The PDK used here is ASAP7 with modified .lib files: the timing, capacitance and power values were changed, while the .lef, .gds and wire RC files are unchanged. All results below are for the modified .lib, and differ from what the original PDK gives.

### src/rtl/mem_access_stage_if.sv
// Data-memory request/response bus between the LC-3b MEM stage (master) and data memory (slave).
interface mem_access_stage_if #(
    parameter int WIDTH = 16
);
    logic [WIDTH-1:0] dmem_address;
    logic [WIDTH-1:0] dmem_wdata;
    logic [1:0]       dmem_byte_enable;
    logic             dmem_read;
    logic             dmem_write;
    logic [WIDTH-1:0] dmem_rdata;
    logic             dmem_resp;

    modport master (
        output dmem_address, dmem_wdata, dmem_byte_enable, dmem_read, dmem_write,
        input  dmem_rdata, dmem_resp
    );

    modport slave (
        input  dmem_address, dmem_wdata, dmem_byte_enable, dmem_read, dmem_write,
        output dmem_rdata, dmem_resp
    );
endinterface

### src/rtl/mem_access_stage.sv
// LC-3b MEM stage: performs LDR/LDB/STR/STB/LDI/STI data accesses, retires into MEM/WB,
// publishes the EX/MEM forwarding pair and stalls the front of the pipe while busy.
module mem_access_stage #(
    parameter int WIDTH = 16
) (
    input  logic             clk,
    input  logic             reset,
    input  logic             in_valid,
    input  logic [2:0]       in_mem_op,
    input  logic             in_ld_regfile,
    input  logic [2:0]       in_dest,
    input  logic [WIDTH-1:0] in_alu_out,
    input  logic [WIDTH-1:0] in_store_data,
    input  logic [WIDTH-1:0] in_pc,
    output logic             stall_out,
    output logic             fwd_valid,
    output logic [2:0]       fwd_dest,
    output logic [WIDTH-1:0] fwd_val,
    mem_access_stage_if.master dmem,
    output logic             wb_valid,
    output logic             wb_ld_regfile,
    output logic [2:0]       wb_dest,
    output logic [WIDTH-1:0] wb_data,
    output logic [WIDTH-1:0] wb_pc
);
    localparam logic [2:0] OP_LDR = 3'b001;
    localparam logic [2:0] OP_LDB = 3'b010;
    localparam logic [2:0] OP_STR = 3'b011;
    localparam logic [2:0] OP_STB = 3'b100;
    localparam logic [2:0] OP_LDI = 3'b101;
    localparam logic [2:0] OP_STI = 3'b110;

    typedef enum logic [1:0] {
        ST_IDLE = 2'd0,
        ST_ACC1 = 2'd1,
        ST_ACC2 = 2'd2
    } state_t;

    state_t           state_r;
    logic [2:0]       op_r;
    logic             lsb_r;
    logic [WIDTH-1:0] data_r;
    logic [2:0]       dest_r;
    logic [WIDTH-1:0] pc_r;
    logic             ld_r;
    logic             rd_r;
    logic             wr_r;
    logic [WIDTH-1:0] addr_out_r;
    logic [WIDTH-1:0] wdata_r;
    logic [1:0]       be_r;
    logic             indirect_s;

    function automatic logic is_mem_op(input logic [2:0] op);
        case (op)
            OP_LDR, OP_LDB, OP_STR, OP_STB, OP_LDI, OP_STI: return 1'b1;
            default:                                        return 1'b0;
        endcase
    endfunction

    function automatic logic is_load_op(input logic [2:0] op);
        case (op)
            OP_LDR, OP_LDB, OP_LDI: return 1'b1;
            default:                return 1'b0;
        endcase
    endfunction

    function automatic logic [15:0] word_addr(input logic [15:0] a);
        return {a[15:1], 1'b0};
    endfunction

    function automatic logic [15:0] sext_byte(input logic [7:0] b);
        return {{8{b[7]}}, b};
    endfunction

    // LDB picks the addressed byte; stores retire with zero data.
    function automatic logic [15:0] load_result(input logic [2:0] op, input logic lsb,
                                                input logic [15:0] rdata);
        case (op)
            OP_LDR, OP_LDI: return rdata;
            OP_LDB:         return sext_byte(lsb ? rdata[15:8] : rdata[7:0]);
            default:        return 16'h0000;
        endcase
    endfunction

    assign indirect_s = (op_r == OP_LDI) || (op_r == OP_STI);

    assign dmem.dmem_address     = addr_out_r;
    assign dmem.dmem_wdata       = wdata_r;
    assign dmem.dmem_byte_enable = be_r;
    assign dmem.dmem_read        = rd_r;
    assign dmem.dmem_write       = wr_r;

    assign fwd_valid = in_valid & in_ld_regfile & ~is_load_op(in_mem_op);
    assign fwd_dest  = in_dest;
    assign fwd_val   = in_alu_out;

    // Stall while an access is pending; release in the cycle of the final response.
    always_comb begin
        stall_out = 1'b0;
        case (state_r)
            ST_IDLE: stall_out = in_valid & is_mem_op(in_mem_op);
            ST_ACC1: stall_out = ~(dmem.dmem_resp & ~indirect_s);
            ST_ACC2: stall_out = ~((rd_r | wr_r) & dmem.dmem_resp);
            default: stall_out = 1'b0;
        endcase
    end

    // Access FSM with registered memory request and MEM/WB outputs.
    always_ff @(posedge clk or posedge reset) begin
        if (reset) begin
            state_r       <= ST_IDLE;
            op_r          <= 3'b000;
            lsb_r         <= 1'b0;
            data_r        <= {WIDTH{1'b0}};
            dest_r        <= 3'b000;
            pc_r          <= {WIDTH{1'b0}};
            ld_r          <= 1'b0;
            rd_r          <= 1'b0;
            wr_r          <= 1'b0;
            addr_out_r    <= {WIDTH{1'b0}};
            wdata_r       <= {WIDTH{1'b0}};
            be_r          <= 2'b00;
            wb_valid      <= 1'b0;
            wb_ld_regfile <= 1'b0;
            wb_dest       <= 3'b000;
            wb_data       <= {WIDTH{1'b0}};
            wb_pc         <= {WIDTH{1'b0}};
        end else begin
            wb_valid <= 1'b0;
            case (state_r)
                ST_IDLE: begin
                    if (in_valid && is_mem_op(in_mem_op)) begin
                        op_r    <= in_mem_op;
                        lsb_r   <= in_alu_out[0];
                        data_r  <= in_store_data;
                        dest_r  <= in_dest;
                        pc_r    <= in_pc;
                        ld_r    <= in_ld_regfile;
                        state_r <= ST_ACC1;
                        case (in_mem_op)
                            OP_LDB, OP_STB: begin
                                addr_out_r <= in_alu_out;
                                be_r       <= in_alu_out[0] ? 2'b10 : 2'b01;
                                wdata_r    <= {in_store_data[7:0], in_store_data[7:0]};
                                rd_r       <= (in_mem_op == OP_LDB);
                                wr_r       <= (in_mem_op == OP_STB);
                            end
                            OP_STR: begin
                                addr_out_r <= word_addr(in_alu_out);
                                be_r       <= 2'b11;
                                wdata_r    <= in_store_data;
                                rd_r       <= 1'b0;
                                wr_r       <= 1'b1;
                            end
                            default: begin
                                // LDR, and the pointer fetch of LDI/STI
                                addr_out_r <= word_addr(in_alu_out);
                                be_r       <= 2'b11;
                                wdata_r    <= in_store_data;
                                rd_r       <= 1'b1;
                                wr_r       <= 1'b0;
                            end
                        endcase
                    end else if (in_valid) begin
                        wb_valid      <= 1'b1;
                        wb_ld_regfile <= in_ld_regfile;
                        wb_dest       <= in_dest;
                        wb_data       <= in_alu_out;
                        wb_pc         <= in_pc;
                    end
                end
                ST_ACC1: begin
                    if (dmem.dmem_resp) begin
                        rd_r <= 1'b0;
                        wr_r <= 1'b0;
                        if (indirect_s) begin
                            addr_out_r <= word_addr(dmem.dmem_rdata);
                            be_r       <= 2'b11;
                            wdata_r    <= data_r;
                            state_r    <= ST_ACC2;
                        end else begin
                            wb_valid      <= 1'b1;
                            wb_ld_regfile <= is_load_op(op_r) & ld_r;
                            wb_dest       <= dest_r;
                            wb_data       <= load_result(op_r, lsb_r, dmem.dmem_rdata);
                            wb_pc         <= pc_r;
                            state_r       <= ST_IDLE;
                        end
                    end
                end
                ST_ACC2: begin
                    if (rd_r || wr_r) begin
                        if (dmem.dmem_resp) begin
                            rd_r          <= 1'b0;
                            wr_r          <= 1'b0;
                            wb_valid      <= 1'b1;
                            wb_ld_regfile <= is_load_op(op_r) & ld_r;
                            wb_dest       <= dest_r;
                            wb_data       <= load_result(op_r, lsb_r, dmem.dmem_rdata);
                            wb_pc         <= pc_r;
                            state_r       <= ST_IDLE;
                        end
                    end else begin
                        // Pointer request was dropped for a cycle; issue the second access now.
                        rd_r <= (op_r == OP_LDI);
                        wr_r <= (op_r == OP_STI);
                    end
                end
                default: begin
                    rd_r    <= 1'b0;
                    wr_r    <= 1'b0;
                    state_r <= ST_IDLE;
                end
            endcase
        end
    end
endmodule

### src/flat_wrapper.sv
// flat-port wrapper written by rule: the top's interface ports become plain ports
module mem_access_stage_flat 
#(
    parameter int WIDTH = 16
)
  (clk, reset, in_valid, in_mem_op, in_ld_regfile, in_dest, in_alu_out, in_store_data, in_pc, stall_out, fwd_valid, fwd_dest, fwd_val, wb_valid, wb_ld_regfile, wb_dest, wb_data, wb_pc, dmem_dmem_address, dmem_dmem_wdata, dmem_dmem_byte_enable, dmem_dmem_read, dmem_dmem_write, dmem_dmem_rdata, dmem_dmem_resp);
  mem_access_stage_if #(.WIDTH(WIDTH)) dmem_i ();
  input  logic clk;
  input  logic reset;
  input  logic in_valid;
  input  logic [2:0] in_mem_op;
  input  logic in_ld_regfile;
  input  logic [2:0] in_dest;
  input  logic [WIDTH-1:0] in_alu_out;
  input  logic [WIDTH-1:0] in_store_data;
  input  logic [WIDTH-1:0] in_pc;
  output logic stall_out;
  output logic fwd_valid;
  output logic [2:0] fwd_dest;
  output logic [WIDTH-1:0] fwd_val;
  output logic wb_valid;
  output logic wb_ld_regfile;
  output logic [2:0] wb_dest;
  output logic [WIDTH-1:0] wb_data;
  output logic [WIDTH-1:0] wb_pc;
  output wire logic [$bits(dmem_i.dmem_address)-1:0] dmem_dmem_address;
  output wire logic [$bits(dmem_i.dmem_wdata)-1:0] dmem_dmem_wdata;
  output wire logic [$bits(dmem_i.dmem_byte_enable)-1:0] dmem_dmem_byte_enable;
  output wire logic [$bits(dmem_i.dmem_read)-1:0] dmem_dmem_read;
  output wire logic [$bits(dmem_i.dmem_write)-1:0] dmem_dmem_write;
  input wire logic [$bits(dmem_i.dmem_rdata)-1:0] dmem_dmem_rdata;
  input wire logic [$bits(dmem_i.dmem_resp)-1:0] dmem_dmem_resp;
  assign dmem_dmem_address = dmem_i.dmem_address;
  assign dmem_dmem_wdata = dmem_i.dmem_wdata;
  assign dmem_dmem_byte_enable = dmem_i.dmem_byte_enable;
  assign dmem_dmem_read = dmem_i.dmem_read;
  assign dmem_dmem_write = dmem_i.dmem_write;
  assign dmem_i.dmem_rdata = dmem_dmem_rdata;
  assign dmem_i.dmem_resp = dmem_dmem_resp;
  mem_access_stage #(.WIDTH(WIDTH)) u_core (.clk(clk), .reset(reset), .in_valid(in_valid), .in_mem_op(in_mem_op), .in_ld_regfile(in_ld_regfile), .in_dest(in_dest), .in_alu_out(in_alu_out), .in_store_data(in_store_data), .in_pc(in_pc), .stall_out(stall_out), .fwd_valid(fwd_valid), .fwd_dest(fwd_dest), .fwd_val(fwd_val), .dmem(dmem_i), .wb_valid(wb_valid), .wb_ld_regfile(wb_ld_regfile), .wb_dest(wb_dest), .wb_data(wb_data), .wb_pc(wb_pc));
endmodule
### config.mk
export PLATFORM = asap7
export DESIGN_NAME = mem_access_stage_flat
export DESIGN_NICKNAME = d
export VERILOG_FILES = /design/src/rtl/mem_access_stage_if.sv /design/src/rtl/mem_access_stage.sv /design/src/flat_wrapper.sv
export SDC_FILE = /design/constraint.sdc
export NUM_CORES = 1
export LEC_CHECK = 0
export BC_NLDM_LIB_FILES = /design/modified/asap7sc7p5t_AO_RVT_FF_nldm_211120.lib /design/modified/asap7sc7p5t_INVBUF_RVT_FF_nldm_220122.lib /design/modified/asap7sc7p5t_OA_RVT_FF_nldm_211120.lib /design/modified/asap7sc7p5t_SIMPLE_RVT_FF_nldm_211120.lib /design/modified/asap7sc7p5t_SEQ_RVT_FF_nldm_220123.lib
export BUFFER_PORTS_ARGS = -buffer_cell BUFx2_ASAP7_75t_R
export CORE_ASPECT_RATIO = 0.75
export CORE_MARGIN = 1
export CORE_UTILIZATION = 30
export CORNER = BC
export DETAILED_ROUTE_END_ITERATION = 12
export PLACE_DENSITY = 0.57
export SETUP_SLACK_MARGIN = 2.0
export SLEW_MARGIN = 20
export SYNTH_ARGS = -nofsm -noshare
export SYNTH_HDL_FRONTEND = slang
export SYNTH_SLANG_ARGS = --single-unit
### constraint.sdc
# times in ps, capacitances in fF
create_clock -name clk -period 445 [get_ports clk]
set_clock_uncertainty 20 [all_clocks]
set_input_delay 44.5 -clock clk [delete_from_list [all_inputs] [get_ports clk]]
set_output_delay 44.5 -clock clk [all_outputs]
set_load 1 [all_outputs]
### asap7_excerpts/config.mk
# From asap7/config.mk (excerpt)
# A value set with ?= is a default, which the design's own settings replace.
export DONT_USE_CELLS          = *x1p*_ASAP7* *xp*_ASAP7*
export DONT_USE_CELLS          += SDF* ICG*
export IO_PLACER_H             ?= M4
export IO_PLACER_V             ?= M5
export PLACE_DENSITY ?= 0.60
export MIN_ROUTING_LAYER       ?= M2
export MIN_CLK_ROUTING_LAYER   ?= M4
export MAX_ROUTING_LAYER       ?= M7
### asap7_excerpts/tech.lef
# From asap7/lef/asap7_tech_1x_201209.lef (excerpt)
LAYER M2
  TYPE ROUTING ;
  DIRECTION HORIZONTAL ;
  WIDTH 0.018 ;
  PITCH 0.045 0.036 ;
END M2
LAYER M3
  TYPE ROUTING ;
  DIRECTION VERTICAL ;
  PITCH 0.036 ;
  WIDTH 0.018 ;
END M3
LAYER M4
  TYPE ROUTING ;
  DIRECTION HORIZONTAL ;
  PITCH 0.048 ;
  WIDTH 0.024 ;
END M4
LAYER M5
  TYPE ROUTING ;
  DIRECTION VERTICAL ;
  PITCH 0.048 ;
  WIDTH 0.024 ;
END M5
LAYER M6
  TYPE ROUTING ;
  DIRECTION HORIZONTAL ;
  PITCH 0.064 ;
  WIDTH 0.032 ;
END M6
LAYER M7
  TYPE ROUTING ;
  DIRECTION VERTICAL ;
  PITCH 0.064 ;
  WIDTH 0.032 ;
  TYPE ROUTING ;
  DIRECTION VERTICAL ;
END M7
# From asap7/lef/asap7sc7p5t_28_R_1x_220121a.lef (excerpt)
SITE asap7sc7p5t
  CLASS CORE ;
  SIZE 0.054 BY 0.270 ;
END asap7sc7p5t
### asap7_excerpts/setRC.tcl
# From asap7/setRC.tcl (excerpt)
# Resistance in kohm and capacitance in fF, per um of wire. Final timing uses extracted values instead.
set_layer_rc -layer M2 -resistance 4.62311E-02 -capacitance 1.84542E-01
set_layer_rc -layer M3 -resistance 3.63251E-02 -capacitance 1.53955E-01
set_layer_rc -layer M4 -resistance 2.03083E-02 -capacitance 1.89434E-01
set_layer_rc -layer M5 -resistance 1.93005E-02 -capacitance 1.71593E-01
set_layer_rc -layer M6 -resistance 1.18619E-02 -capacitance 1.76146E-01
set_layer_rc -layer M7 -resistance 1.25311E-02 -capacitance 1.47030E-01
set_wire_rc -signal -resistance 3.23151E-02 -capacitance 1.73323E-01
set_wire_rc -clock -resistance 5.13971E-02 -capacitance 1.44549E-01
### asap7_excerpts/modified/cells.lib
/* modified .lib: these are not the original PDK's values */
/* An excerpt, not the whole library; the values are the modified ones that the flow read. It holds,
   for a selection of cell families, the type with the most total area after synthesis of the first
   run. Some cells of the worst setup path after layout of the first run are included. Delay tables
   are given for some arcs of that path, cut to the rows and columns near its slews and loads. Where
   several tables fit an arc's edges, the slowest sets its delay; tables that set no delay on this
   path are left out. Further tables are examples, with their first few index points only. All files
   have the units and conditions of the first. Everything else is left out. */
/* /design/modified/asap7sc7p5t_AO_RVT_FF_nldm_211120.lib (modified) */
library (asap7sc7p5t_AO_RVT_FF_nldm_211120) {
  delay_model : table_lookup;
  capacitive_load_unit (1,ff);
  leakage_power_unit : "1pW";
  time_unit : "1ps";
  voltage_unit : "1V";
  nom_voltage : 0.77;
  lu_table_template (delay_template_7x7_x1) {
    variable_1 : input_net_transition;
    variable_2 : total_output_net_capacitance;
  }
  power_lut_template (power_template_7x7_x1) {
    variable_1 : input_transition_time;
    variable_2 : total_output_net_capacitance;
  }
  cell (AO21x1_ASAP7_75t_R) {
    area : 0.08748;
    leakage_power () {
      value : 60.6912;
    }
    pin (Y) {
      direction : output;
      function : "(A1 * A2) + (B)";
      timing () {
        related_pin : "A1";
        timing_sense : positive_unate;
        timing_type : combinational;
        cell_rise (delay_template_7x7_x1) {
          index_1 ("5, 10, 20");
          index_2 ("0.72, 1.44");
          values ( \
            "19.3196, 22.8837", \
            "20.6953, 24.2651", \
            "22.9729, 26.608" \
          );
        }
      }
      internal_power () {
        related_pin : "B";
        when : "(!A1 * !A2)";
        rise_power (power_template_7x7_x1) {
          index_1 ("5, 10, 20");
          index_2 ("0.72, 1.44, 2.88");
          values ( \
            "0.185599, 0.19433, 0.201902", \
            "0.176687, 0.183872, 0.191709", \
            "0.171469, 0.177982, 0.186259" \
          );
        }
      }
    }
    pin (A1) {
      direction : input;
      capacitance : 0.719209;
      rise_capacitance : 0.719209;
      fall_capacitance : 0.709453;
    }
    pin (A2) {
      direction : input;
      capacitance : 0.735641;
      rise_capacitance : 0.735641;
      fall_capacitance : 0.735441;
    }
    pin (B) {
      direction : input;
      capacitance : 0.735977;
      rise_capacitance : 0.727109;
      fall_capacitance : 0.735977;
    }
  }
}
/* /design/modified/asap7sc7p5t_INVBUF_RVT_FF_nldm_220122.lib (modified) */
library (asap7sc7p5t_INVBUF_RVT_FF_nldm_211120) {
  lu_table_template (delay_template_7x7_x1) {
    variable_1 : input_net_transition;
    variable_2 : total_output_net_capacitance;
  }
  cell (BUFx2_ASAP7_75t_R) {
    area : 0.0729;
    leakage_power () {
      value : 54.7965;
    }
    pin (Y) {
      direction : output;
      function : "A";
      timing () {
        related_pin : "A";
        timing_sense : positive_unate;
        timing_type : combinational;
        cell_rise (delay_template_7x7_x1) {
          index_1 ("5, 10, 20");
          index_2 ("1.44, 2.88");
          values ( \
            "17.1962, 20.2954", \
            "19.2625, 22.3537", \
            "22.9243, 25.9963" \
          );
        }
      }
    }
    pin (A) {
      direction : input;
      capacitance : 0.484715;
      rise_capacitance : 0.484715;
      fall_capacitance : 0.484433;
    }
  }
  cell (INVx1_ASAP7_75t_R) {
    area : 0.04374;
    leakage_power () {
      value : 32.9424;
    }
    pin (Y) {
      direction : output;
      function : "!A";
      timing () {
        related_pin : "A";
        timing_sense : negative_unate;
        timing_type : combinational;
        cell_rise (delay_template_7x7_x1) {
          index_1 ("10, 20");
          index_2 ("0.72, 1.44, 2.88");
          values ( \
            "10.647, 14.1236, 20.267", \
            "13.985, 18.6029, 25.8796" \
          );
        }
      }
    }
    pin (A) {
      direction : input;
      capacitance : 0.560647;
      rise_capacitance : 0.560616;
      fall_capacitance : 0.560647;
    }
  }
}
/* /design/modified/asap7sc7p5t_OA_RVT_FF_nldm_211120.lib (modified) */
library (asap7sc7p5t_OA_RVT_FF_nldm_211120) {
  lu_table_template (delay_template_7x7_x1) {
    variable_1 : input_net_transition;
    variable_2 : total_output_net_capacitance;
  }
  power_lut_template (power_template_7x7_x1) {
    variable_1 : input_transition_time;
    variable_2 : total_output_net_capacitance;
  }
  cell (OA211x2_ASAP7_75t_R) {
    area : 0.11664;
    pin (Y) {
      direction : output;
      function : "(A1 * B * C) + (A2 * B * C)";
      timing () {
        related_pin : "C";
        timing_sense : positive_unate;
        timing_type : combinational;
        when : "(A1 * A2 * B)";
        cell_fall (delay_template_7x7_x1) {
          index_1 ("40, 80, 160");
          index_2 ("1.44, 2.88");
          values ( \
            "74.5779, 80.1638", \
            "97.6105, 103.554", \
            "131.047, 137.586" \
          );
        }
      }
    }
    pin (A1) {
      direction : input;
      capacitance : 0.519519;
      rise_capacitance : 0.515173;
      fall_capacitance : 0.519519;
    }
    pin (A2) {
      direction : input;
      capacitance : 0.547602;
      rise_capacitance : 0.547264;
      fall_capacitance : 0.547602;
    }
    pin (B) {
      direction : input;
      capacitance : 0.419536;
      rise_capacitance : 0.419536;
      fall_capacitance : 0.413079;
    }
    pin (C) {
      direction : input;
      capacitance : 0.429371;
      rise_capacitance : 0.429371;
      fall_capacitance : 0.421576;
    }
  }
  cell (OA21x2_ASAP7_75t_R) {
    area : 0.10206;
    leakage_power () {
      value : 119.577;
    }
    pin (Y) {
      direction : output;
      function : "(A1 * B) + (A2 * B)";
      internal_power () {
        related_pin : "B";
        when : "(!A1 * A2)";
        rise_power (power_template_7x7_x1) {
          index_1 ("5, 10, 20");
          index_2 ("1.44, 2.88, 5.76");
          values ( \
            "0.400191, 0.418711, 0.439349", \
            "0.389317, 0.406607, 0.428342", \
            "0.380551, 0.392924, 0.400546" \
          );
        }
      }
    }
    pin (A1) {
      direction : input;
      capacitance : 0.593623;
      rise_capacitance : 0.585715;
      fall_capacitance : 0.593623;
    }
    pin (A2) {
      direction : input;
      capacitance : 0.62255;
      rise_capacitance : 0.62255;
      fall_capacitance : 0.622484;
    }
    pin (B) {
      direction : input;
      capacitance : 0.610868;
      rise_capacitance : 0.610868;
      fall_capacitance : 0.604082;
    }
  }
}
/* /design/modified/asap7sc7p5t_SIMPLE_RVT_FF_nldm_211120.lib (modified) */
library (asap7sc7p5t_SIMPLE_RVT_FF_nldm_250407) {
  lu_table_template (delay_template_7x7) {
    variable_1 : input_net_transition;
    variable_2 : total_output_net_capacitance;
  }
  cell (AND3x1_ASAP7_75t_R) {
    area : 0.08748;
    cell_leakage_power : 31.5963;
    leakage_power () {
      value : 31.5963;
    }
    pin (Y) {
      direction : output;
      function : "(A * B * C)";
      timing () {
        related_pin : "A";
        timing_sense : positive_unate;
        timing_type : combinational;
        cell_rise (delay_template_7x7) {
          index_1 ("5, 10, 20");
          index_2 ("0.72, 1.44");
          values ( \
            "22.1275, 25.7238", \
            "23.8915, 27.4678", \
            "27.3883, 30.9833" \
          );
        }
      }
    }
    pin (A) {
      direction : input;
      capacitance : 0.581457;
      rise_capacitance : 0.580656;
      fall_capacitance : 0.581457;
    }
    pin (B) {
      direction : input;
      capacitance : 0.545078;
      rise_capacitance : 0.545078;
      fall_capacitance : 0.535136;
    }
    pin (C) {
      direction : input;
      capacitance : 0.574421;
      rise_capacitance : 0.574421;
      fall_capacitance : 0.563795;
    }
  }
  cell (NAND2x1_ASAP7_75t_R) {
    area : 0.08748;
    cell_leakage_power : 43.0835;
    leakage_power () {
      value : 43.0835;
    }
    pin (Y) {
      direction : output;
      function : "(!A) + (!B)";
    }
    pin (A) {
      direction : input;
      capacitance : 1.06819;
      rise_capacitance : 1.06819;
      fall_capacitance : 1.03486;
    }
    pin (B) {
      direction : input;
      capacitance : 1.06974;
      rise_capacitance : 1.06815;
      fall_capacitance : 1.06974;
    }
  }
  cell (NAND2x2_ASAP7_75t_R) {
    area : 0.1458;
    pin (Y) {
      direction : output;
      function : "(!A) + (!B)";
      timing () {
        related_pin : "B";
        timing_sense : negative_unate;
        timing_type : combinational;
        cell_fall (delay_template_7x7) {
          index_1 ("40, 80");
          index_2 ("2.88, 5.76");
          values ( \
            "22.1263, 31.2926", \
            "26.5006, 38.8015" \
          );
        }
      }
    }
    pin (A) {
      direction : input;
      capacitance : 2.0781;
      rise_capacitance : 2.0781;
      fall_capacitance : 2.01583;
    }
    pin (B) {
      direction : input;
      capacitance : 2.19954;
      rise_capacitance : 2.19577;
      fall_capacitance : 2.19954;
    }
  }
  cell (NOR2x1_ASAP7_75t_R) {
    area : 0.08748;
    cell_leakage_power : 34.8634;
    leakage_power () {
      value : 34.8634;
    }
    pin (Y) {
      direction : output;
      function : "(!A * !B)";
      timing () {
        related_pin : "A";
        timing_sense : negative_unate;
        timing_type : combinational;
        cell_rise (delay_template_7x7) {
          index_1 ("5, 10, 20");
          index_2 ("0.72, 1.44, 2.88");
          values ( \
            "10.8458, 13.8654, 19.7715", \
            "12.7939, 15.91, 21.8456", \
            "15.3038, 19.0189, 25.6143" \
          );
        }
      }
    }
    pin (A) {
      direction : input;
      capacitance : 1.19838;
      rise_capacitance : 1.15803;
      fall_capacitance : 1.19838;
    }
    pin (B) {
      direction : input;
      capacitance : 1.21461;
      rise_capacitance : 1.21461;
      fall_capacitance : 1.21245;
    }
  }
  cell (OR3x1_ASAP7_75t_R) {
    area : 0.08748;
    cell_leakage_power : 63.3418;
    leakage_power () {
      value : 63.3418;
    }
    pin (Y) {
      direction : output;
      function : "(A) + (B) + (C)";
    }
    pin (A) {
      direction : input;
      capacitance : 0.77136;
      rise_capacitance : 0.77136;
      fall_capacitance : 0.769911;
    }
    pin (B) {
      direction : input;
      capacitance : 0.723561;
      rise_capacitance : 0.709723;
      fall_capacitance : 0.723561;
    }
    pin (C) {
      direction : input;
      capacitance : 0.762596;
      rise_capacitance : 0.747132;
      fall_capacitance : 0.762596;
    }
  }
  cell (OR4x2_ASAP7_75t_R) {
    area : 0.11664;
    pin (Y) {
      direction : output;
      function : "(A) + (B) + (C) + (D)";
      timing () {
        related_pin : "B";
        timing_sense : positive_unate;
        timing_type : combinational;
        cell_fall (delay_template_7x7) {
          index_1 ("20, 40, 80");
          index_2 ("5.76, 11.52, 23.04");
          values ( \
            "70.8939, 85.5908, 110.941", \
            "78.4738, 93.2301, 118.588", \
            "91.1223, 106.145, 131.837" \
          );
        }
      }
    }
    pin (A) {
      direction : input;
      capacitance : 0.775205;
      rise_capacitance : 0.775205;
      fall_capacitance : 0.77385;
    }
    pin (B) {
      direction : input;
      capacitance : 0.724485;
      rise_capacitance : 0.710682;
      fall_capacitance : 0.724485;
    }
    pin (C) {
      direction : input;
      capacitance : 0.721786;
      rise_capacitance : 0.707395;
      fall_capacitance : 0.721786;
    }
    pin (D) {
      direction : input;
      capacitance : 0.743064;
      rise_capacitance : 0.726895;
      fall_capacitance : 0.743064;
    }
  }
  cell (TIEHIx1_ASAP7_75t_R) {
    area : 0.04374;
    cell_leakage_power : 0.406478;
    leakage_power () {
      value : 0.406478;
    }
    pin (H) {
      direction : output;
      function : "1";
    }
  }
  cell (XNOR2x2_ASAP7_75t_R) {
    area : 0.16038;
    cell_leakage_power : 126.579;
    leakage_power () {
      value : 126.579;
    }
    pin (Y) {
      direction : output;
      function : "(A * B) + (!A * !B)";
      timing () {
        related_pin : "A";
        timing_sense : non_unate;
        timing_type : combinational;
        cell_rise (delay_template_7x7) {
          index_1 ("5, 10");
          index_2 ("1.44, 2.88");
          values ( \
            "30.4809, 33.814", \
            "32.1793, 35.5203" \
          );
        }
      }
    }
    pin (A) {
      direction : input;
      capacitance : 0.941549;
      rise_capacitance : 0.935972;
      fall_capacitance : 0.941549;
    }
    pin (B) {
      direction : input;
      capacitance : 0.882476;
      rise_capacitance : 0.882476;
      fall_capacitance : 0.798849;
    }
  }
}
/* /design/modified/asap7sc7p5t_SEQ_RVT_FF_nldm_220123.lib (modified) */
library (asap7sc7p5t_SEQ_RVT_FF_nldm_220123) {
  lu_table_template (delay_template_7x7) {
    variable_1 : input_net_transition;
    variable_2 : total_output_net_capacitance;
  }
  power_lut_template (passive_power_template_7x1) {
    variable_1 : input_transition_time;
  }
  cell (DFFASRHQNx1_ASAP7_75t_R) {
    area : 0.37908;
    leakage_power () {
      value : 89.6154;
    }
    pin (QN) {
      direction : output;
      function : "IQN";
      timing () {
        related_pin : "CLK";
        timing_sense : non_unate;
        timing_type : rising_edge;
        cell_rise (delay_template_7x7) {
          index_1 ("10, 20");
          index_2 ("2.88, 5.76, 11.52");
          values ( \
            "66.0101, 79.363, 102.133", \
            "69.7467, 83.1037, 105.865" \
          );
        }
      }
    }
    pin (CLK) {
      direction : input;
      capacitance : 0.39749;
      rise_capacitance : 0.39749;
      fall_capacitance : 0.397337;
      internal_power () {
        when : "(!D * !RESETN * !SETN * !QN)";
        rise_power (passive_power_template_7x1) {
          index_1 ("5, 10");
          values ( \
            "0.46161, 0.454931" \
          );
        }
      }
    }
    pin (D) {
      direction : input;
      capacitance : 0.492509;
      rise_capacitance : 0.492509;
      fall_capacitance : 0.490204;
    }
    pin (RESETN) {
      direction : input;
      capacitance : 0.634298;
      rise_capacitance : 0.634298;
      fall_capacitance : 0.632239;
    }
    pin (SETN) {
      direction : input;
      capacitance : 0.919923;
      rise_capacitance : 0.918067;
      fall_capacitance : 0.919923;
    }
    ff (IQN,IQNN) {
      clear : "!SETN";
      clocked_on : "CLK";
      next_state : "!D";
      preset : "!RESETN";
    }
  }
}
Results with the modified .lib:
Word level (Yosys, flattened, before mapping)
Cells that the tools add are included.
{ "totals": {"regBits": 115, "latch_bits": 0, "ramBits": 0, "mem_bits_ro": 0, "in_bits": 75, "out_inout_bits": 94, "word_cells": 144, "mem_count": 0} }
{ "op_classes": {"n_addsub": 0, "mul": 0, "n_div": 0, "order_cmp": 0, "eq_ne": 20, "shift": 0, "n_mux": 80, "bitwise": 12, "n_reduce_logical": 15} }
{ "ops": {"columns": ["op", "n"], "rows": [
  ["$mux W16", 19],
  ["$pmux W16 S2", 3],
  ["$pmux W16 S3", 2],
  ["$mux W1", 29],
  ["$mux W2", 10],
  ["$mux W3", 6],
  ["$eq A3 B3 Y1 const B", 5],
  ["$pmux W1 S3", 5],
  ["$ne A2 B2 Y1 const B", 5],
  ["$eq A3 B2 Y1 const B", 3],
  ["$pmux W3 S3", 1],
  ["$mux W8", 1],
  ["$reduce_and A4 Y1", 2],
  ["$and A1 B1 Y1", 7],
  ["$reduce_and A7 Y1", 1],
  ["$eq A3 B1 Y1 const B", 2],
  ["$ne A2 B1 Y1 const B", 3],
  ["$pmux W2 S3", 1],
  ["$reduce_or A3 Y1", 2],
  ["$reduce_or A6 Y1", 1],
  ["$not A1 Y1", 4],
  ["$pmux W1 S2", 2],
  ["$pmux W2 S2", 1],
  ["$reduce_or A2 Y1", 2],
  ["other kinds (9)", 10]
]} }

Depth between registers and ports, before layout
Gate-level depths: netlist of the first run.
{ "logic_depth": {"ltp_word": 10, "mapped_depth": 8, "mapped_depth_nobuf": 5} }

Worst setup path before layout of the first run
No wires, ideal clock.
{ "synth_timing": {"path_kind": "reg-to-reg", "startpoint": "reg u_core.op_r[0]", "endpoint": "reg u_core.addr_out_r[0] (netlist: u_core.dmem.dmem_address[0])", "setup_ps": 20.7, "arrival_ps": 313.4, "required_time_ps": 404.3, "setup_slack_ps": 90.9, "path_stages_with_launch": 8, "path_buffers": 2, "period_less_slack_ps": 354.1, "cell_sequence": "DFFASRHQNx1 > XNOR2x1 > OR5x1 > BUFx3 > NAND2x2 > BUFx3 > AND4x1 > AO21x2"} }
{ "synth_via": {"elab_chain_len": 4, "word_cells_on_any_way": 5, "cone_classes": "eq/ne (3); reduce/logical (2)"} }
{ "synth_rtl": {"columns": ["element", "line", "source"], "rows": [
  ["from (decl)", "mem_access_stage.sv:40", "logic [2:0] op_r;"],
  ["from (signal assigned)", "mem_access_stage.sv:133", "op_r <= in_mem_op;"],
  ["$eq A3 B3 Y1", "mem_access_stage.sv:85", "assign indirect_s = (op_r == OP_LDI) || (op_r == OP_STI);"],
  ["$logic_or A1 B1 Y1 *", "mem_access_stage.sv:85", null],
  ["$ne A2 B1 Y1 (no line) *", null, null],
  ["$reduce_and A4 Y1 (no line) *", null, null],
  ["to (signal assigned)", "mem_access_stage.sv:120", "addr_out_r <= {WIDTH{1'b0}};"],
  ["to (signal assigned)", "mem_access_stage.sv:142", "addr_out_r <= in_alu_out;"],
  ["to (signal assigned)", "mem_access_stage.sv:149", "addr_out_r <= word_addr(in_alu_out);"],
  ["to (decl)", "mem_access_stage.sv:48", "logic [WIDTH-1:0] addr_out_r;"]
]} }
Mark *: on every way between the ends. The rest lies on a longest branch, timed or not.
A chain may end at the register's enable or synchronous reset.

Final worst setup path of the first run
{ "layout_timing": {"startpoint": "reg u_core.state_r[0]", "endpoint": "out stall_out"} }
{ "layout_via": {"elab_chain_len": 2, "word_cells_on_any_way": 4, "cone_classes": "eq/ne (2); mux (1); reduce/logical (1)"} }
{ "layout_rtl": {"columns": ["element", "line", "source"], "rows": [
  ["from (decl)", "mem_access_stage.sv:39", "state_t state_r;"],
  ["from (signal assigned)", "mem_access_stage.sv:111", "state_r <= ST_IDLE;"],
  ["from (signal assigned)", "mem_access_stage.sv:139", "state_r <= ST_ACC1;"],
  ["from (signal assigned)", "mem_access_stage.sv:180", "state_r <= ST_ACC2;"],
  ["$eq A2 B2 Y1 (tied with other cells)", "mem_access_stage.sv:100", "case (state_r)"],
  ["$pmux W1 S3 *", "mem_access_stage.sv:100", null],
  ["to (decl)", "flat_wrapper.sv:17", "output logic stall_out;"]
]} }
Marked as above.

Cells and area after synthesis of the first run, for the excerpt's cell types
{ "synth_cells_by_type": {"columns": ["cell", "n", "area_um2"], "rows": [
  ["DFFASRHQNx1", 115, 43.594],
  ["AO21x1", 90, 7.873],
  ["OA21x2", 60, 6.124],
  ["NAND2x1", 61, 5.336],
  ["BUFx2", 53, 3.864],
  ["INVx1", 86, 3.762],
  ["OA211x2", 28, 3.266],
  ["AND3x1", 32, 2.799],
  ["OR3x1", 22, 1.925],
  ["NOR2x1", 21, 1.837],
  ["XNOR2x2", 2, 0.321],
  ["NAND2x2", 2, 0.292],
  ["TIEHIx1", 1, 0.044],
  ["other types (23)", 99, 12.189],
  ["total", 672, 93.225]
]} }

Worst setup path after layout of the first run, arc by arc
With extracted wires. A load is pins plus wire; the timer also models wire resistance, so a delay can differ from the table's value at that load.
{ "layout_path_start": {"path_kind": "reg-to-output", "launch_clock_arrival_ps": 78.5} }
{ "layout_path_arcs": {"columns": ["cell", "pins", "edge_in_out", "wire_delay_in_ps", "input_transition_ps", "load_fF", "arc_delay_ps", "out_arrival_ps"], "rows": [
  ["DFFASRHQNx1", "CLK->QN", "rise->rise", 0.0, 13.2, 3.82, 71.3, 149.8],
  ["NAND2x2", "B->Y", "rise->fall", 0.5, 46.5, 4.85, 29.2, 179.5],
  ["OR4x2", "B->Y", "fall->fall", 0.3, 41.0, 5.78, 78.5, 258.2],
  ["OA211x2", "C->Y", "fall->fall", 0.7, 41.2, 0.63, 72.1, 331.1],
  ["INVx1", "A->Y", "fall->rise", 0.0, 17.9, 0.57, 12.3, 343.5],
  ["BUFx2", "A->Y", "rise->rise", 0.0, 13.9, 1.91, 21.6, 365.1]
]} }
{ "layout_path_end": {"arrival_ps": 365.5, "required_time_ps": 380.5, "setup_slack_ps": 15.0} }

Results with the modified .lib:
==> qor.csv, run 1 <==
metric;value;unit
CTS tree;done;
Max IR drop VDD;8030;µV
final setup vio count;0;
outcome;finished with violations;
DRC Markers;0;
Final ANT Viol Nets;0;
Final Total Pwr;3.69;mW
Worst Max-Slew Pin Slew;199;ps
final hold slack;-1.10;ps
Crit Reg-Reg Endpoint;u_core.wb_data[10];
dpl hpwl;1690;µm
GR Util All Layers;7.81;%
Mapped Area;93.2;µm²
most common cell after layout, fill and taps aside;BUFx2;
Hold Violations, Final;2;
CP required;381;ps
Rows;56;
Clock Latency Late Sink;79;ps
initial core utilization;30.4;%
die area;386;µm²
syn_area_per_cell;0.139;µm²
Power Dens Cells;30000;nW/µm²
routed wl M3;1090;µm
CP Class;reg2out;
most used flip-flop cell after synthesis;DFFASRHQNx1;
I/O Pins;169;
most frequent cells in the layout;BUFx2, DFFASRHQNx1, TIEHIx1, AO21x1, INVx1;
placed cell count;1018;
Die Span Y;17.3;µm
largest net degree at the start of global routing;59;
Pleak;41.8;nW
CP max-delay cell;OR4x2;
CP arrival;365;ps
core area;307;µm²
Tcrit/Tclk final;96.6;%
post-synthesis sequential area ratio;46.8;%
clock buffer depth;2;
CTS H-tree lvls;4;
final non-filler cell total;1149;
Worst Path Max Fanout;5;
Root Driver;BUFx4;
routed wl M4;245;µm
share of cells above drive strength 1;43.7;%
total CTS buffers;17;
Max Fclk;2330;MHz
Total Negative Setup Slacks;0;ps
HP Class;in2async;
Place WS;35.7;ps
post-cts sizing count;0;
crit path cell chain;NAND2x2 -> OR4x2 -> OA211x2 -> INVx1 -> BUFx2;
worst r2r src;u_core.state_r[0];
DRC marker count from the first detailed-route iteration;141;
first-pass GRT wire length;3800;µm
RSZ-0062 raised after global routing;no;
I/O Buffers;168;
slack of the critical path;15.0;ps
Critical Path Start Type;flop;
detailed-route vias per instance;6.68;
die width;22.4;µm
Max Cap Viol;0;
drt first pass iters;4;
failing checks;hold timing;
slowest stage delay, CP;79;ps
Sink Count;115;
minimum clock period;430;ps
Synth Warn #;1;
WP buf/inv;2;
Reg clk slew, reported paths;15;ps
Reg2Reg Setup Slack;24;ps
WL/cell;2.15;µm
Async SR Flop Fraction;100;%
ant diodes;0;
final wirelength;2480;µm
M2 wire length;1030;µm
Crit path max-delay family;simple AND/OR/NAND/NOR gates;
Worst slew margin;37.8;%
worst r2r path cells;7;
nets;1099;
number of distinct library cells after synthesis;36;
number of cells on the critical path;5;
Syn Inst Count;672;
remaining global-route overflow;0;
vias in the first global route;6934;
Worst setup EP type;output port;
Final Slew Violations;0;
routability cong.;0.554;
DR vias;7678;
Seq cells post-synth;115;
Layout area overhead;32.0;%
-- cells by family after synthesis --
group	share of synthesized area, %
buffers and inverters	10.4
DFF	46.8
and+or+nand+nor	16.4
other	0.0469
xor gates and xnor gates	0.704
AOI/OAI and AO/OA	25.7
-- layout make-up --
type                    instances  area, µm²
fillers                      1584        184
flip-flops and latches        115       43.6
multi-input cells             400       39.9
repair buffers                288       21.7
clock buffers                  28       5.34
tie cells                     115       5.03
inverters                      87       3.89
well taps                     112       3.27
clock inverters                 4      0.350
-- layer usage --
metal  part of all wire, %  track usage (%)
M7                       0                0
M6                       0                0
M5                     4.3             2.38
M4                     9.9             2.87
M3                      44             14.1
M2                      42             19.3
-- flip-flops by register name (all words and copies together), names as in the netlist --
register	count
u_core.data_r	16
u_core.dest_r	3
u_core.dmem.dmem_address	16
u_core.dmem.dmem_byte_enable	2
u_core.dmem.dmem_read	1
u_core.dmem.dmem_wdata	16
u_core.dmem.dmem_write	1
u_core.ld_r	1
u_core.lsb_r	1
u_core.op_r	3
u_core.pc_r	16
u_core.state_r	2
u_core.wb_data	16
u_core.wb_dest	3
u_core.wb_ld_regfile	1
u_core.wb_pc	16
u_core.wb_valid	1
-- metrics by stage --
step / area, µm² / hold WS, ps / util, %
after floorplan: 98.2 / 36.3 / -
after global placement: 110 / 39.9 / 35.8
after detailed placement: 110 / 39.0 / 35.8
after CTS: 123 / 1.88 / 40.1
after global routing: 123 / 0.449 / 40.1
final: 123 / -1.10 / 40.1
-- power breakdown --
part / total (mW) / leakage (nW) / internal (mW) / switching, mW
logic: 1.89 / 32.1 / 1.19 / 0.698
clock network: 0.756 / 3.42 / 0.609 / 0.147
registers: 1.04 / 6.36 / 0.941 / 0.103
-- what timing repair did --
| action | 4_1_cts | 5_1_grt |
|---|---|---|
| hold endpoints to repair | 139 | 0 |
| setup buffers | 4 | 1 |
| setup endpoints to repair | 1 | 1 |
| hold buffers | 95 | 0 |
-- worst reg2reg max path, stage by stage, from the launching register on --
cell and delay (ps):
DFFASRHQNx1 71, BUFx3 31, INVx5 19, OA211x2 64, OA21x2 44, BUFx3 46
OA211x2 87, AO21x2 32
-- worst max-delay path by stage --
stage / slack (ps) / start / end
finish: 15 / u_core.state_r[0] / stall_out
global route: 0.7 / u_core.state_r[0] / stall_out
CTS: 3 / u_core.state_r[0] / stall_out
detailed placement: 36 / u_core.state_r[0] / u_core.dmem.dmem_wdata[4]
global placement: 37 / u_core.state_r[1] / u_core.wb_ld_regfile
floorplan: 91 / u_core.op_r[0] / u_core.dmem.dmem_address[0]
-- Yosys cell counts, drive strengths merged (2+ instances only) --
master | n | area, µm²
DFFASRHQN | 115 | 43.6
AO21 | 102 | 9.10
INV | 87 | 3.86
BUF | 69 | 5.85
NAND2 | 63 | 5.63
OA21 | 60 | 6.12
AND3 | 33 | 2.90
OA211 | 28 | 3.27
NOR2 | 22 | 1.98
OAI21 | 22 | 2.57
OR3 | 22 | 1.92
OR2 | 10 | 0.875
AO221 | 9 | 1.31
OA222 | 7 | 1.22
AND2 | 4 | 0.408
AND4 | 4 | 0.408
OR5 | 3 | 0.350
XNOR2 | 3 | 0.496
AO32 | 2 | 0.233
NOR3 | 2 | 0.583
Note: power is estimated with default switching activity, not from simulation.
==> run 2: changes to the inputs <==
ABC_AREA = 1   (was not set)
HOLD_SLACK_MARGIN = 8.0   (was not set)
PLACE_DENSITY = 0.56   (was 0.57)
Results with the modified .lib:
==> run 2 against run 1 <==
The flow now finishes without violations; worst hold slack improved by 13 ps; sequential power about the same; total power increased by 12%; sequential cell count unchanged; fmax increased by 1.4%; combinational power increased by 9%; critical endpoint unchanged; largest cell class is now multi-input gates; largest power group unchanged.
==> qor.csv, run 2 <==
metric;value;unit
total CTS buffers;17;
Hold Violations, Final;0;
HP Class;in2reg;
worst r2r src;u_core.op_r[1];
Root Driver;BUFx8;
Fillers;1838;
CP required;381;ps
largest net degree at the start of global routing;58;
vias in the first global route;7866;
Syn Inst Count;830;
part of the power in combinational logic;50.0;%
Sequential Power Share;25.8;%
Synth area leader;DFFASRHQNx1;
Pleak;47.4;nW
CP Class;reg2out;
first-pass GRT wire length;4170;µm
synth cell count leaders;NOR2x1, DFFASRHQNx1, INVx1;
minimum clock period;424;ps
Critical Path Start Type;flop;
top cell type's share of synthesized area;40.0;%
die area;444;µm²
worst r2r path cells;8;
post-synthesis sequential area ratio;40.0;%
Pint;2.99;mW
dpl hpwl;1890;µm
Worst Path Max Fanout;39;
GR Util All Layers;7.48;%
remaining global-route overflow;0;
Sink Count;115;
most common cell after layout, fill and taps aside;BUFx2;
RSZ-0062 raised after global routing;no;
Rows;60;
syn_area_per_cell;0.131;µm²
Total Negative Setup Slacks;0;ps
detailed-route vias per instance;6.15;
Clk pwr share;24.2;%
Max IR drop VDD;11300;µV
core area;356;µm²
CP arrival;360;ps
nets;1293;
Clock Latency Late Sink;75;ps
most frequent cells in the layout;BUFx2, NOR2x1, DFFASRHQNx1, TIEHIx1, INVx1;
I/O Pins;169;
routability cong.;0.521;
largest cells by area after synthesis;DFFASRHQNx1, NOR2x1, AOI21x1;
Final Slew Violations;0;
share of cells above drive strength 1;35.4;%
final wirelength;2680;µm
Mapped Area;109;µm²
WL/cell;1.98;µm
Worst Max-Slew Pin Slew;185;ps
final non-filler cell total;1350;
Post-CTS Setup Bufs;0;
Worst slew margin;42.2;%
Synth Warn #;1;
Seq cells post-synth;115;
CTS tree;done;
worst setup path end;stall_out;
CTS H-tree lvls;4;
Async SR Flop Fraction;100;%
placed cell count;1183;
I/O Buffers;168;
Worst setup EP type;output port;
Tcrit/Tclk final;95.3;%
Die Span Y;18.5;µm
outcome;finished, final reports clean;
Sw Pwr;1.14;mW
most used flip-flop cell after synthesis;DFFASRHQNx1;
DR vias;8309;
Switching Fraction;27.6;%
count leader, synth;NOR2x1;
Layout area overhead;31.6;%
Crit Reg-Reg Endpoint;u_core.dmem.dmem_address[2];
final setup vio count;0;
initial core utilization;30.6;%
Setup crit start;u_core.state_r[1];
Final ANT Viol Nets;0;
Max Cap Viol;0;
clock buffer depth;2;
Power Dens Cells;28800;nW/µm²
die width;24.0;µm
Reg2Reg Setup Slack;53;ps
number of distinct library cells after synthesis;31;
Max Fclk;2360;MHz
HP Start;in_ld_regfile;
Reg clk slew, reported paths;11;ps
drt first pass iters;3;
ant diodes;0;
DRC marker count from the first detailed-route iteration;146;
DRC Markers;0;
## run 2: changes by cell type after synthesis, moves of 19 or more
| cell | before | now |
|---|---|---|
| NOR2x1 | 21 | 191 |
| AOI21x1 | 1 | 79 |
| NAND2x1 | 61 | 17 |
| NOR3x1 | 0 | 44 |
| OA21x2 | 60 | 20 |
| AND2x2 | 3 | 40 |
| OA211x2 | 28 | 1 |
| OR3x1 | 22 | 0 |
| INVx1 | 86 | 105 |
## run 2: metrics by stage
| stage | power [mW] | worst slack [ps] | hold slack, ps | instance area (µm²) | util (%) |
|---|---|---|---|---|---|
| final | 4.12 | 20.8 | 11.4 | 143 | 40.3 |
| after global routing | 4.25 | 6.23 | 9.38 | 143 | 40.3 |
| after CTS | 4.14 | 5.97 | 8.13 | 143 | 40.1 |
| after detailed placement | 3.02 | 61.0 | 37.5 | 125 | 35.2 |
| after global placement | 3.01 | 69.8 | 37.3 | 125 | 35.2 |
| after floorplan | 2.70 | 109 | 30.7 | 114 | - |
## run 2: final cells by class
class	instances	area (µm²)	area share [%]
clock buffers	26	7.12	4.96
well taps	120	3.50	2.44
inverters	113	5.39	3.76
flip-flops and latches	115	43.6	30.4
multi-input cells	529	53.3	37.2
tie cells	115	5.03	3.51
clock inverters	5	0.394	0.275
repair buffers	327	25.0	17.5
## run 2: critical path: stages (launching register included)
cell	delay, ps
DFFASRHQNx1	72
XOR2x2	47
BUFx4f	43
AND2x4	46
OR4x1	46
BUFx2	25
## run 2: cell families (layout without fill, tap and decap cells)
logic type	Yosys count	count (layout)	share of synthesized area (%)
buffers and inverters	185	471	11.2
and+or+nand+nor	329	329	29.7
AOI/OAI and AO/OA	199	199	18.9
DFF	115	115	40.0
other	1	115	0.0401
xor gates and xnor gates	1	1	0.147
## run 2: power groups by stage
stage	Sequential, mW	Combinational (mW)	Clock (mW)
after detailed placement	1.08	1.94	0
final	1.06	2.06	1.00
after CTS	1.07	2.06	1.01
after global routing	1.08	2.15	1.03
after floorplan	1.07	1.63	0
after global placement	1.08	1.94	0
## run 2: how the worst min path moves through the flow
stage / to / cells past startpoint
final: u_core.ld_r / 4
after global routing: u_core.wb_pc[9] / 5
after CTS: u_core.wb_pc[0] / 5
after detailed placement: u_core.dmem.dmem_byte_enable[0] / 1
after global placement: u_core.dmem.dmem_byte_enable[0] / 1
after floorplan: u_core.data_r[0] / 1
## run 2: repair_timing
| item | CTS | global route |
|---|---|---|
| endpoints found under the setup margin | 1 | 1 |
| endpoints found under the hold margin | 148 | 0 |
| hold buffers | 134 | 0 |
| gates resized for setup | 2 | 1 |
## run 2: metal layers
metal,track usage [%],wire (µm),vias to the layer above
M5,2.36,103,2
M1,-,-,3254
M2,18.6,1180,4568
M7,0,0,-
M4,2.76,214,103
M6,0,0,0
M3,13.2,1170,382
==> run 3: changes to the inputs <==
PLACE_DENSITY = not set   (was 0.56)
Results with the modified .lib:
==> run 3 against run 2 <==
Wire length up 1.1%; register-to-register slack worse by 9 ps; fmax about the same; critical endpoint unchanged; first-iteration DRC count down 4.8%; non-clock buffer count down 6; sequential share of layout area up 0.14 points; clock-buffer cell count up 1; die area unchanged; critical path type unchanged; worst setup slack worse by 0.28 ps; largest cell class unchanged.
==> qor.csv, run 3 (same netlist as run 2, synthesis figures left out) <==
metric;value;unit
outcome;finished, final reports clean;
Power Dens Cells;29100;nW/µm²
Root Driver;BUFx8;
routability cong.;0.535;
total CTS buffers;17;
clock buffer depth;2;
CP required;381;ps
core area;356;µm²
Crit path max-delay family;simple AND/OR/NAND/NOR gates;
RSZ-0062 raised after global routing;no;
DP Area;125;µm²
most frequent cells in the layout;BUFx2, NOR2x1, DFFASRHQNx1, TIEHIx1, INVx1;
Worst setup EP type;output port;
ant diodes;0;
fin util;40.1;%
Critical Path Start Type;flop;
final setup vio count;0;
die width;24.0;µm
post-route cell area;143;µm²
Fillers;1837;
DR vias;8368;
Pleak;47.1;nW
nets;1287;
dpl hpwl;1930;µm
Max Fclk;2360;MHz
Reg2Reg Setup Slack;44;ps
final wirelength;2700;µm
GR Util All Layers;7.54;%
Max Cap Viol;0;
slowest stage delay, CP;73;ps
WP buf/inv;2;
Final Slew Violations;0;
initial core utilization;30.6;%
Clock Latency Late Sink;76;ps
DRC Markers;0;
HP Class;in2async;
largest net degree at the start of global routing;91;
worst r2r path cells;8;
I/O Buffers;168;
crit path cell chain;XOR2x2 -> BUFx4f -> AND2x4 -> OR4x1 -> BUFx2;
area of the multi-input gates;53.3;µm²
minimum clock period;425;ps
Total Negative Setup Slacks;0;ps
Setup crit start;u_core.state_r[1];
Worst Path Max Fanout;39;
WL/cell;2.01;µm
Reg clk slew, reported paths;12;ps
die area;444;µm²
Rows;60;
Storage cell area;43.6;µm²
I/O Pins;169;
drt first pass iters;4;
number of cells on the critical path;5;
detailed-route vias per instance;6.23;
final hold slack;9.47;ps
Worst Max-Slew Pin Slew;177;ps
Max IR drop VDD;10500;µV
most common cell after layout, fill and taps aside;BUFx2;
CP arrival;360;ps
DRC marker count from the first detailed-route iteration;139;
first-pass GRT wire length;4190;µm
Tcrit/Tclk final;95.4;%
CTS tree;done;
vias in the first global route;7937;
Die Span Y;18.5;µm
Layout area overhead;31.0;%
CTS H-tree lvls;4;
Final ANT Viol Nets;0;
worst r2r src;u_core.op_r[1];
Hold Violations, Final;0;
share of cells above drive strength 1;35.1;%
Worst slew margin;44.7;%
remaining global-route overflow;0;
CP Class;reg2out;
Sink Count;115;
CP max-delay cell;DFFASRHQNx1;
Crit Reg-Reg Endpoint;u_core.dmem.dmem_address[9];
[run 3: cell count changes in the layout (fill, tap and decap cells not counted), sizes merged]
cell,before,now
INV,118,117
BUF,353,348
[run 3: area by class of cell]
class	count	share of cell area [%]
Multi-Input combinational cell	529	37.3
Sequential cell	115	30.6
Timing Repair Buffer	321	16.9
Clock buffer	27	5.26
Inverter	113	3.78
Tie cell	115	3.53
Tap cell	120	2.45
Clock inverter	4	0.215
[run 3: how the worst max path moves through the flow]
stage                                   endpoint
detailed placement  u_core.dmem.dmem_address[13]
global placement    u_core.dmem.dmem_address[10]
floorplan            u_core.dmem.dmem_address[0]
finish                                 stall_out
CTS                                    stall_out
global route                           stall_out
[run 3: routing by layer]
layer | global-route usage [%] | routed length (µm) | up-vias
M6 | 0 | 0 | 0
M5 | 2.37 | 93 | 2
M3 | 14.4 | 1260 | 420
M1 | - | - | 3242
M2 | 17.7 | 1140 | 4608
M7 | 0 | 0 | -
M4 | 2.56 | 213 | 96
[run 3: worst reg2reg max path, delay by kind of cell (launching register included)]
kind	cells	stage delay (ps)
DFF	1	75
buffers and inverters	2	73
and+or+nand+nor	5	183
AOI/OAI and AO/OA	1	29
[run 3: where the power goes]
group	internal (mW)	total [mW]	switching, mW
Combinational	1.19	2.04	0.847
Clock	0.876	1.05	0.170
Sequential	0.948	1.07	0.119
[run 3: what timing repair did]
item / in CTS / in global routing
gates resized for setup: 2 / 1
hold buffers: 129 / 0
hold endpoints to repair: 118 / 0
setup buffers: 0 / 0
endpoints found under the setup margin: 1 / 1
pin swaps: 0 / 0
gates cloned: 0 / 0
[run 3: stage by stage]
step / setup WS (ps) / power [mW] / cells
2_1_floorplan: 109 / 2.70 / 944
3_3_place_gp: 72.0 / 3.00 / 1184
3_5_place_dp: 68.5 / 3.01 / 1184
4_1_cts: 5.36 / 4.17 / 1344
5_1_grt: 7.98 / 4.28 / 1344
6_report: 20.5 / 4.15 / 1344
